## src/rtl/writeback_unit.sv

```systemverilog
// Writeback merge of ALU results and queued/direct load data into one registered RF write port, plus a load scoreboard.
// One-cycle select-to-write latency; mem_ready drops when the load queue is full; optional WB_BYPASS_EN forwards the load being written.
module writeback_unit #(
  parameter int MEM_Q_DEPTH = 2
) (
  input  logic        clk,
  input  logic        rst,
  input  logic        issue_valid,
  input  logic [4:0]  issue_rs1,
  input  logic [4:0]  issue_rs2,
  input  logic [4:0]  issue_rd,
  input  logic        issue_rd_long,
  output logic        issue_stall,
  input  logic        alu_valid,
  input  logic [4:0]  alu_rd,
  input  logic [31:0] alu_data,
  input  logic        mem_valid,
  output logic        mem_ready,
  input  logic [4:0]  mem_rd,
  input  logic [31:0] mem_data,
  output logic        rf_write_en,
  output logic [4:0]  rf_rd_addr,
  output logic [31:0] rf_rd_data,
  output logic        byp_rs1_sel,
  output logic        byp_rs2_sel
);

  localparam int AW = (MEM_Q_DEPTH > 1) ? $clog2(MEM_Q_DEPTH) : 1;

  logic [31:0]   r_pending;
  logic [4:0]    r_q_rd   [MEM_Q_DEPTH];
  logic [31:0]   r_q_data [MEM_Q_DEPTH];
  logic [AW-1:0] r_wptr;
  logic [AW-1:0] r_rptr;
  logic [AW:0]   r_count;
  logic          r_rf_we;
  logic [4:0]    r_rf_addr;
  logic [31:0]   r_rf_data;
  logic          r_from_mem;

  logic        w_q_empty;
  logic        w_alu_take;
  logic        w_mem_take;
  logic        w_pop;
  logic        w_push;
  logic        w_direct;
  logic        w_issue_acc;
  logic        w_byp1;
  logic        w_byp2;
  logic        w_sel_vld;
  logic        w_sel_mem;
  logic [4:0]  w_sel_rd;
  logic [31:0] w_sel_data;
  logic [31:0] w_pending_nxt;

  assign w_q_empty  = (r_count == '0);
  assign mem_ready  = (r_count < (AW+1)'(MEM_Q_DEPTH));
  assign w_alu_take = alu_valid && (alu_rd != 5'd0);
  // Responses to x0 are accepted but never reach the queue or the RF.
  assign w_mem_take = mem_valid && mem_ready && (mem_rd != 5'd0);
  assign w_pop      = !w_alu_take && !w_q_empty;
  assign w_direct   = !w_alu_take && w_q_empty && w_mem_take;
  assign w_push     = w_mem_take && !w_direct;

`ifdef WB_BYPASS_EN
  logic w_mem_wb;
  assign w_mem_wb = r_rf_we && r_from_mem;
  assign w_byp1   = w_mem_wb && (issue_rs1 == r_rf_addr) && r_pending[issue_rs1];
  assign w_byp2   = w_mem_wb && (issue_rs2 == r_rf_addr) && r_pending[issue_rs2];
`else
  assign w_byp1   = 1'b0;
  assign w_byp2   = 1'b0;
`endif

  assign byp_rs1_sel = w_byp1;
  assign byp_rs2_sel = w_byp2;
  // WAW on rd is never forwarded away.
  assign issue_stall = issue_valid && ((r_pending[issue_rs1] && !w_byp1) ||
                                       (r_pending[issue_rs2] && !w_byp2) ||
                                       r_pending[issue_rd]);
  assign w_issue_acc = issue_valid && !issue_stall;

  always_comb begin
    w_sel_vld  = 1'b0;
    w_sel_mem  = 1'b0;
    w_sel_rd   = r_q_rd[r_rptr];
    w_sel_data = r_q_data[r_rptr];
    if (w_alu_take) begin
      w_sel_vld  = 1'b1;
      w_sel_rd   = alu_rd;
      w_sel_data = alu_data;
    end else if (!w_q_empty) begin
      w_sel_vld  = 1'b1;
      w_sel_mem  = 1'b1;
    end else if (w_mem_take) begin
      w_sel_vld  = 1'b1;
      w_sel_mem  = 1'b1;
      w_sel_rd   = mem_rd;
      w_sel_data = mem_data;
    end
  end

  always_comb begin
    w_pending_nxt = r_pending;
    if (r_rf_we && r_from_mem) begin
      w_pending_nxt[r_rf_addr] = 1'b0;
    end
    if (w_issue_acc && issue_rd_long && (issue_rd != 5'd0)) begin
      w_pending_nxt[issue_rd] = 1'b1;
    end
    w_pending_nxt[0] = 1'b0;
  end

  always_ff @(posedge clk or posedge rst) begin
    if (rst) begin
      r_pending <= '0;
    end else begin
      r_pending <= w_pending_nxt;
    end
  end

  always_ff @(posedge clk) begin
    if (w_push) begin
      r_q_rd[r_wptr]   <= mem_rd;
      r_q_data[r_wptr] <= mem_data;
    end
  end

  always_ff @(posedge clk or posedge rst) begin
    if (rst) begin
      r_wptr  <= '0;
      r_rptr  <= '0;
      r_count <= '0;
    end else begin
      if (w_push) begin
        r_wptr <= r_wptr + 1'b1;
      end
      if (w_pop) begin
        r_rptr <= r_rptr + 1'b1;
      end
      case ({w_push, w_pop})
        2'b10:   r_count <= r_count + 1'b1;
        2'b01:   r_count <= r_count - 1'b1;
        default: r_count <= r_count;
      endcase
    end
  end

  always_ff @(posedge clk or posedge rst) begin
    if (rst) begin
      r_rf_we    <= 1'b0;
      r_rf_addr  <= '0;
      r_rf_data  <= '0;
      r_from_mem <= 1'b0;
    end else begin
      r_rf_we    <= w_sel_vld;
      r_from_mem <= w_sel_mem;
      if (w_sel_vld) begin
        r_rf_addr <= w_sel_rd;
        r_rf_data <= w_sel_data;
      end
    end
  end

  assign rf_write_en = r_rf_we;
  assign rf_rd_addr  = r_rf_addr;
  assign rf_rd_data  = r_rf_data;

endmodule

```

## config.mk

```make
export PLATFORM = ihp-sg13g2
export DESIGN_NAME = writeback_unit
export DESIGN_NICKNAME = d
export VERILOG_FILES = /design/src/rtl/writeback_unit.sv
export SDC_FILE = /design/constraint.sdc
export NUM_CORES = 1
export LEC_CHECK = 0
export ABC_AREA = 1
export BUFFER_PORTS_ARGS = -buffer_cell sg13g2_buf_2
export CORE_MARGIN = 35
export CORE_UTILIZATION = 55
export DETAILED_ROUTE_END_ITERATION = 10
export PLACE_DENSITY = 0.79
export SLEW_MARGIN = 20
export SYNTH_ARGS = -nofsm -noshare
export SYNTH_HDL_FRONTEND = slang
export SYNTH_SLANG_ARGS = --single-unit
```

## constraint.sdc

```tcl
create_clock -name clk -period 1.98 [get_ports clk]
set_input_delay 0.297 -clock clk [delete_from_list [all_inputs] [get_ports clk]]
set_output_delay 0.297 -clock clk [all_outputs]
set_load 0.005 [all_outputs]
```

==> results of run 1 <==
-- where the power goes --
part / internal [mW] / switching [mW] / total [mW]
Clock: 2.41 / 1.04 / 3.45
Sequential: 5.93 / 0.587 / 6.52
Combinational: 1.35 / 2.07 / 3.42
-- registers in the layout, summed over array words and instances, names as in the netlist, 2 cells and up --
name	cells
rf_rd_data	32
r_q_rd	10
r_count	2
rf_rd_addr	5
r_pending	31
r_q_data	64
-- cell usage in the layout, fill, tap and decap left out, drive strengths merged, types with 27 or more instances in the layout --
| master | count |
|---|---|
| buf | 308 |
| nand2 | 283 |
| dfrbpq | 148 |
| o21ai | 146 |
| inv | 137 |
| nand3 | 89 |
| nor2 | 79 |
| tiehi | 74 |
| a21oi | 60 |
| nand4 | 35 |
| nor2b | 27 |
-- kinds of logic after synthesis --
logic type,after synthesis
multiplexers,1
XOR/XNOR,4
AND/OR/NAND/NOR,542
AO/OA/AOI/OAI,230
flip-flops,148
buffers and inverters,204
other,2
-- tightest hold or removal path, cell delays in order --
cell and delay (ns):
buf_2 0.06, nand2_1 0.04, nand3_1 0.07
-- cell usage after synthesis --
master	count	area, µm²
nand2_1	277	2010
dfrbpq_1	148	7250
o21ai_1	146	1325
inv_1	119	647.7
nand3_1	89	807.4
nor2_1	70	508.0
a21oi_1	59	535.2
buf_1	37	268.5
nand4_1	35	381.0
nor2b_1	26	235.9
a22oi_1	24	260.4
buf_2	19	172.4
nand2b_1	18	163.3
buf_8	16	377.4
nor3_1	10	90.72
nor2_2	9	97.98
buf_4	7	101.6
nand2_2	6	65.32
inv_2	3	21.77
inv_4	3	32.66
xnor2_1	2	29.03
xor2_1	2	29.03
a21oi_2	1	14.52
mux2_1	1	18.14
nor2b_2	1	12.70
nor4_1	1	10.89
tiehi	1	7.258
tielo	1	7.258
-- worst paths after layout --
path	startpoint	endpoint	slack [ns]	depth (start not counted)
setup / recovery	r_pending[29]$_DFF_PP0_	issue_stall	0.18	11
hold / removal	alu_data[9]	rf_rd_data[9]$_DFFE_PP0P_	0.13	3
setup reg to reg	r_pending[29]$_DFF_PP0_	r_pending[27]$_DFF_PP0_	0.39	13
hold reg to reg	r_q_data[0][25]$_DFFE_PP_	r_q_data[0][25]$_DFFE_PP_	0.28	2
max in group asynchronous	rst	r_pending[11]$_DFF_PP0_	1.19	4
min in group asynchronous	rst	rf_rd_data[23]$_DFFE_PP0P_	0.27	2
-- area by class of cell --
| class | count | area (µm²) |
|---|---|---|
| Fill cell | 1354 | 8337 |
| Clock buffer | 49 | 1504 |
| Multi-Input combinational cell | 777 | 6595 |
| Clock inverter | 12 | 65.32 |
| Sequential cell | 148 | 7250 |
| Inverter | 125 | 702.2 |
| Tie cell | 76 | 551.6 |
| Timing Repair Buffer | 259 | 2223 |
-- per-layer routing --
metal	GRT usage (%)	up-vias	wire length (µm)
Metal5	0	-	7
Metal4	0.2841	2	2058
Metal3	12.63	306	15440
Metal2	22.39	3905	20040
Metal1	-	4348	-
-- per-stage QoR --
step | area (µm²) | cells
floorplan | 16020 | 1205
global placement | 17320 | 1385
detailed placement | 17320 | 1385
CTS | 18890 | 1446
global route | 18890 | 1446
finish | 18890 | 1446
==> results.md, run 1 <==
* Status: complete, but fails checks
* Failing checks: fanout limit
* XOR/XNOR Fraction of Synth Area at 0.3750%
* Fraction of layout cells with a size suffix above 1 at 15.08%
* Clock-pin slew on the worst setup and hold paths at 0.02 ns
* Initial antenna violation count at 0
* Cell Area, Synth at 15480 µm²
* Slowest-stage cell, CP: dfrbpq_1
* CTS max path bufs at 3
* Critical path class: flip-flop to output pin
* Crit start category: flip-flop
* Largest family of logic cells by synthesized area: simple AND/OR/NAND/NOR gates
* Final WS setup at 0.1842 ns
* DRC viols at 0
* Sink Count at between 100 and 150
* CP top delay family: simple AND/OR/NAND/NOR gates
* Synth Instances at 1131
* Slew at the pin with the worst max-slew slack at 0.6216 ns
* WHS at between 0.1 and 0.15 ns
* Post-CTS Resized at 0
* Tapcell count at 0
* # Post-CTS Setup Buffers at 0
* Slowest stage delay, CP at around 0.17 ns
* Max Cap Viol at 0
* Worst VDD drop at ~0.011 V
* #FFs+latches synth at about 150
* CTS H-Tree Depth at 5
* Vias in the first global route at about 8300
* Crit-path max FO at 8
* Setup_tns at 0 ns
* Core Area at approximately 27000 µm²
* Total gr overflow at 0
* Simple-Gate Fraction of Synth Area at between 20 and 30%
* Crit share post-route at 90.70%
* Drt first-iter violations at slightly below 600
* Drt pass-1 iters at 4
* Max-fanout violation count at 1
* Syn-to-layout area delta at 22.02%
* Total track usage at roughly 8.6%
* Design Power at roughly 13 mW
* Post-synthesis sequential area ratio at 46.83%
* Dpl hpwl at approximately 30000 µm
* Worst-Skew Late Latency at around 0.37 ns
* Drt total wl at around 38000 µm
* Pre-CTS setup slack at around 0.13 ns
* Compound-gate portion of the synthesized area at between 10 and 15%
* Largest net degree at the start of global routing at 17
* Root Buffer: buf_8
* Worst-path cell chain: inv_1 > nor2_1 > nor2_2 > nand2_1 > nand2_1 > nand2_2 > nor2_1 > nand3_1 > nor2_2 > a21oi_1 > buf_2
* PwrDens at ~710 nW/µm²
* Max_slew headroom at 75.21%
* Crit. End Element: output pin
* Die footprint at roughly 57000 µm²
* Syn avg cell area at ~14 µm²
* Fin util at 69.38%
* CTS tree: done
* Crit path buffers/inverters at 2
* Final Slew Violations at 0
* HP Class: primary input to flip-flop
* RSZ-0062 raised after global routing: false
* Starting Density at 56.86%
* Post-synthesis mux area share at less than 1%
* DIE HEIGHT at approximately 240 µm
* Critical Path RT at approximately 1.7 ns
* Row Count at 43
* Final setup violating endpoints at 0
* Hold_buf cts at 0
* Die width at between 200 and 250 µm
* Syn. warnings at 1
* Final Critical Period at about 1.8 ns
* Distinct cells, synth at 28
* Fmax at 556.9 MHz
* Data arrival, critical path at 1.50 ns
* Final Hold Viols at 0
* Fin nets at between 1500 and 2000
* IO Pins at 137
* Antenna fix cells at 0
* DR vias/cell at about 6
* First-pass GRT wire length at 56600 µm
* Leakage at about 640 nW
* Skew final at between 0.007 and 0.008 ns
* PortBufs at ~130
* Gp weighted congestion at slightly above 0.5
* Cts bufs inserted at ~50
* WL per Instance at 25.97 µm
* Antenna Nets Post-Route at 0
* Routed vias at approximately 8600
Note: power is estimated with default switching activity, not from simulation.
==> run 2: changes to the inputs <==
--- a/config.mk
+++ b/config.mk
@@ -7,9 +7,9 @@
 export LEC_CHECK = 0
 export ABC_AREA = 1
 export BUFFER_PORTS_ARGS = -buffer_cell sg13g2_buf_2
-export CORE_MARGIN = 35
 export CORE_UTILIZATION = 55
 export DETAILED_ROUTE_END_ITERATION = 10
+export GPL_ROUTABILITY_DRIVEN = 0
 export PLACE_DENSITY = 0.79
 export SLEW_MARGIN = 20
 export SYNTH_ARGS = -nofsm -noshare
==> run 2 against run 1 <==
Against the previous run:
- die area down 27%
- flip-flop and latch count did not move
- non-clock buffer count is 11 lower
- highest routed layer unchanged
- total power fell by 0.37%
- the run still ends with fanout limit unresolved
- design area fell by 0.47%
- critical path depth did not move
- global-route usage increased by 2.5 points
==> results.md, run 2 (same netlist as run 1, synthesis figures left out) <==
* Final setup violating endpoints at 0
* Slowest-stage cell, CP: dfrbpq_1
* Crit path buffers/inverters at 2
* Max-fanout violation count at 1
* Finished Layout Cells at 1435
* Reg2Reg Depth at 13
* Drt first-iter violations at 619
* Setup_tns at 0 ns
* Failing checks: fanout limit
* Hold_buf cts at 0
* Sw Ratio at 27.44%
* Status: complete, but fails checks
* Tapcell count at 0
* Worst-Skew Late Latency at about 0.38 ns
* DR WL Metal4 at 2297 µm
* Sequential Power Share at 48.8%
* Row Count at 44
* Critical Path RT at between 1.5 and 2 ns
* Root Buffer: buf_8
* DR vias/cell at around 6.0
* RSZ-0062 raised after global routing: false
* Sink Count at 148
* Post-CTS Resized at 0
* Routed vias at 8539
* Skew final at between 0.015 and 0.02 ns
* Initial antenna violation count at 0
* Dpl hpwl at approximately 27000 µm
* First-pass GRT wire length at 53370 µm
* Fmax at about 560 MHz
* CTS H-Tree Depth at 5
* Gate power share at between 20% and 30%
* Largest register by flop count: r_q_data
* Critical Path Stages at 11
* Vias in the first global route at roughly 8000
* Cells after DPL at around 1400
* Filler cell count in the final layout at approximately 1400
* Final Critical Period at about 1.8 ns
* Final Slew Violations at 0
* PortBufs at between 100 and 150
* Starting Density at a little under three fifths
* Design Power at ~13 mW
* PwrDens at a little over 700 nW/µm²
* Crit. End Element: output pin
* Worst VDD drop at 0.01167 V
* IO Pins at approximately 140
* Antenna Nets Post-Route at 0
* Slew at the pin with the worst max-slew slack at roughly 0.63 ns
* Syn-to-layout area delta at 21.45%
* Final Hold Viols at 0
* Cts bufs inserted at between 40 and 50
* Largest net degree at the start of global routing at 17
* Metal2 wire length at 18030 µm
* Clock power share at about a quarter
* Max Cap Viol at 0
* CP top delay family: simple AND/OR/NAND/NOR gates
* Clock-pin slew on the worst setup and hold paths at 0.02 ns
* Antenna fix cells at 0
* DIE HEIGHT at approximately 200 µm
* Pre-CTS setup slack at between 0.2 and 0.25 ns
* Crit start category: flip-flop
* CTS max path bufs at 3
* # Post-CTS Setup Buffers at 0
* Drt total wl at 34620 µm
* Die footprint at between 40000 and 50000 µm²
* Int Pwr at 9.676 mW
* Final WS setup at 0.1857 ns
* Most frequent cells in the layout: nand2_1, buf_2, dfrbpq_1
* Max FFs per register at between 60 and 70
* Commonest non-fill, non-tap cell in the layout: nand2_1
* WL per Instance at ~24 µm
* Core Area at 27860 µm²
* Crit-path max FO at 4
* CTS tree: done
* HP Class: primary input to flip-flop
* Total gr overflow at 0
* Total track usage at approximately 11%
* Metal3 WL post-DR at ~14000 µm
* DRC viols at 0
* Fin nets at approximately 1500
* Leakage at 679.5 nW
* Data arrival, critical path at around 1.5 ns
* Die width at about 200 µm
* Max_slew headroom at roughly three quarters
* Critical path class: flip-flop to output pin
* Highest Signal Layer: Metal5
* Crit share post-route at roughly nine tenths
* Fraction of layout cells with a size suffix above 1 at between 15 and 20%
* Worst-path cell chain: inv_1 > nor2_1 > nor2_2 > nand2_1 > nand2_1 > nand2_2 > nor2_1 > nand3_1 > nor2_2 > a21oi_1 > buf_2
* Total net switching power at around 3.7 mW
* Drt pass-1 iters at 5
* Hold Crit Depth at 3
* Slowest stage delay, CP at around 0.19 ns
[run 2: tightest hold or removal path: cells and delay by family]
kind	cells	cell delay, ns
buffers and inverters	1	0.06
and+or+nand+nor	2	0.09
[run 2: cell type report]
cell class,instances,area (µm²),share of cell area [%]
Clock buffer,49,1504,8.000
Clock inverter,12,65.32,0.3474
Inverter,125,702.2,3.734
Multi-Input combinational cell,777,6595,35.08
Sequential cell,148,7250,38.56
Tie cell,76,551.6,2.934
Timing Repair Buffer,248,2134,11.35
[run 2: metrics by stage]
stage | util [%] | area (µm²) | hold WS, ns
CTS | 67.49 | 18800 | 0.1068
global placement | 61.85 | 17230 | 0.2736
global route | 67.49 | 18800 | 0.07935
detailed placement | 61.85 | 17230 | 0.2791
finish | 67.49 | 18800 | 0.1177
floorplan | - | 16020 | 0.2638
[run 2: final timing paths]
| path | from | to | slack [ns] |
|---|---|---|---|
| hold reg to reg | r_q_data[0][20]$_DFFE_PP_ | r_q_data[0][20]$_DFFE_PP_ | 0.28 |
| min in group asynchronous | rst | rf_rd_data[27]$_DFFE_PP0P_ | 0.38 |
| setup / recovery | r_pending[30]$_DFF_PP0_ | issue_stall | 0.19 |
| max in group asynchronous | rst | rf_rd_data[14]$_DFFE_PP0P_ | 1.20 |
| hold / removal | alu_data[9] | rf_rd_data[9]$_DFFE_PP0P_ | 0.12 |
| setup reg to reg | r_pending[30]$_DFF_PP0_ | r_pending[13]$_DFF_PP0_ | 0.44 |
[run 2: power by group through the flow]
stage                     clock network, mW  registers, mW  logic (mW)
final                                  3.47           6.51        3.36
after global routing                   3.64           6.61        3.71
after CTS                              3.50           6.50        3.32
after detailed placement                  0           6.53        3.27
after global placement                    0           6.49        3.19
after floorplan                           0           6.31        2.31
[run 2: layer usage]
layer   GRT usage, %  vias to the layer above
Metal2         28.94                     3890
Metal5             0                        -
Metal1             -                     4322
Metal4        0.6709                        2
Metal3         16.32                      325
==> run 3: changes to the inputs <==
==> constraint.sdc (replaced) <==
create_clock -name clk -period 1.98 [get_ports clk]
set_input_delay 0.198 -clock clk [delete_from_list [all_inputs] [get_ports clk]]
set_output_delay 0.198 -clock clk [all_outputs]
set_load 0.005 [all_outputs]
==> run 3 against run 2 <==
Against the previous run:
- the run still ends with fanout limit unresolved
- non-clock buffer count shrank 3
- via count shrank 1.3%
- total power shrank 0.20%
- first-iteration DRC count shrank 16%
- global-route usage shrank 0.18 points
- sequential share of layout area is the same
- design area is the same
- sequential power is essentially flat
- critical endpoint unchanged
- largest power group unchanged
- highest routed layer unchanged
==> results.md, run 3 (same netlist as run 1, synthesis figures left out) <==
* Setup_tns at 0 ns
* Sink Count at approximately 150
* Fin util at roughly 67%
* Drt pass-1 iters at 5
* Dpl hpwl at about 27000 µm
* Data arrival, critical path at 1.52 ns
* Tapcell count at 0
* Post-CTS Resized at 0
* Skew final at ~0.0063 ns
* Drt total wl at 34320 µm
* Starting Density at a little under three fifths
* Final Slew Violations at 0
* Total track usage at 10.92%
* DIE HEIGHT at between 200 and 250 µm
* Syn-to-layout area delta at 21.45%
* Clock-pin slew on the worst setup and hold paths at about 0.030 ns
* Final Critical Period at 1.717 ns
* Leakage at between 600 and 700 nW
* Final Hold Viols at 0
* Root Buffer: buf_8
* Die width at slightly above 200 µm
* Fin nets at ~1500
* Crit start category: flip-flop
* Row Count at 44
* Final WS setup at roughly 0.26 ns
* Max_slew headroom at between 70 and 80%
* Antenna fix cells at 0
* Antenna Nets Post-Route at 0
* Design Power at around 13 mW
* Fmax at 582.5 MHz
* Largest net degree at the start of global routing at 17
* Vias in the first global route at about 8200
* Max Cap Viol at 0
* Hold_buf cts at 0
* CTS max path bufs at 3
* First-pass GRT wire length at around 52000 µm
* Core Area at approximately 28000 µm²
* Cells after DPL at 1371
* Final setup violating endpoints at 0
* HP Class: primary input to flip-flop
* Max-fanout violation count at 1
* # Post-CTS Setup Buffers at 0
* DR vias/cell at slightly below 6
* Worst-Skew Late Latency at about 0.37 ns
* IO Pins at approximately 140
* Total gr overflow at 0
* DRC viols at 0
* Finished Layout Cells at between 1000 and 1500
* RSZ-0062 raised after global routing: false
* Initial antenna violation count at 0
* Slew at the pin with the worst max-slew slack at about 0.60 ns
* Max FFs per register at 64
* Commonest non-fill, non-tap cell in the layout: nand2_1
* Most frequent cells in the layout: nand2_1, buf_2, dfrbpq_1
* Routed vias at between 8000 and 9000
* Crit share post-route at 86.70%
* Crit-path max FO at 7
* Post-route design area at roughly 19000 µm²
* Cts bufs inserted at 49
* Fraction of layout cells with a size suffix above 1 at between 10% and 20%
* Drt first-iter violations at approximately 520
* Post-placement cell area at between 15000 and 20000 µm²
* Worst VDD drop at ~0.012 V
* WHS at between 0.02 and 0.03 ns
* WL per Instance at approximately 24 µm
* Critical path class: flip-flop to output pin
* Failing checks: fanout limit
* Die footprint at between 40000 and 50000 µm²
* Status: complete, but fails checks
* Pre-CTS setup slack at roughly 0.27 ns
* Crit. End Element: output pin
* Critical Path RT at 1.78 ns
* Largest register by flop count: r_q_data
* CTS H-Tree Depth at 5
* CTS tree: done
* PortBufs at ~130
* PwrDens at a little over 700 nW/µm²
-- run 3: path summary, 6_finish.rpt --
path	startpoint	end	slack (ns)	cells past startpoint
min in group asynchronous	rst	r_pending[7]$_DFF_PP0_	0.23	2
max reg2reg	r_pending[12]$_DFF_PP0_	r_pending[30]$_DFF_PP0_	0.46	13
max	r_pending[28]$_DFF_PP0_	issue_stall	0.26	10
min	mem_data[23]	r_q_data[0][23]$_DFFE_PP_	0.03	3
max in group asynchronous	rst	r_rptr$_DFFE_PP0P_	1.20	4
min reg2reg	r_q_data[0][22]$_DFFE_PP_	r_q_data[0][22]$_DFFE_PP_	0.29	2
-- run 3: critical path, stage by stage (launching register included) --
cell and delay, ns:
dfrbpq_1 0.19, inv_1 0.11, nand2_1 0.07, nand3_1 0.05, nand3_1 0.08, nand3_1 0.05, a21oi_1 0.10, a21oi_2 0.18
buf_1 0.14, a21oi_1 0.07, buf_2 0.09
-- run 3: cell type report --
class                   count  area (µm²)
fillers                  1424        9059
flip-flops and latches    148        7250
multi-input cells         777        6595
repair buffers            245        2134
clock buffers              49        1504
inverters                 125       702.2
tie cells                  76       551.6
clock inverters            12       65.32
-- run 3: per-layer routing --
layer	vias to the layer above	part of all wire (%)	track usage, %	wire [µm]
Metal3	297	42	16.48	14300
Metal1	4316	-	-	-
Metal4	2	5.4	0.6709	1840
Metal5	-	0.064	0	22
Metal2	3814	53	27.92	18150
-- run 3: where the power goes --
group | switching [mW] | internal [mW]
Clock | 1.04 | 2.41
Combinational | 1.98 | 1.35
Sequential | 0.600 | 5.93
Total | 3.62 | 9.69
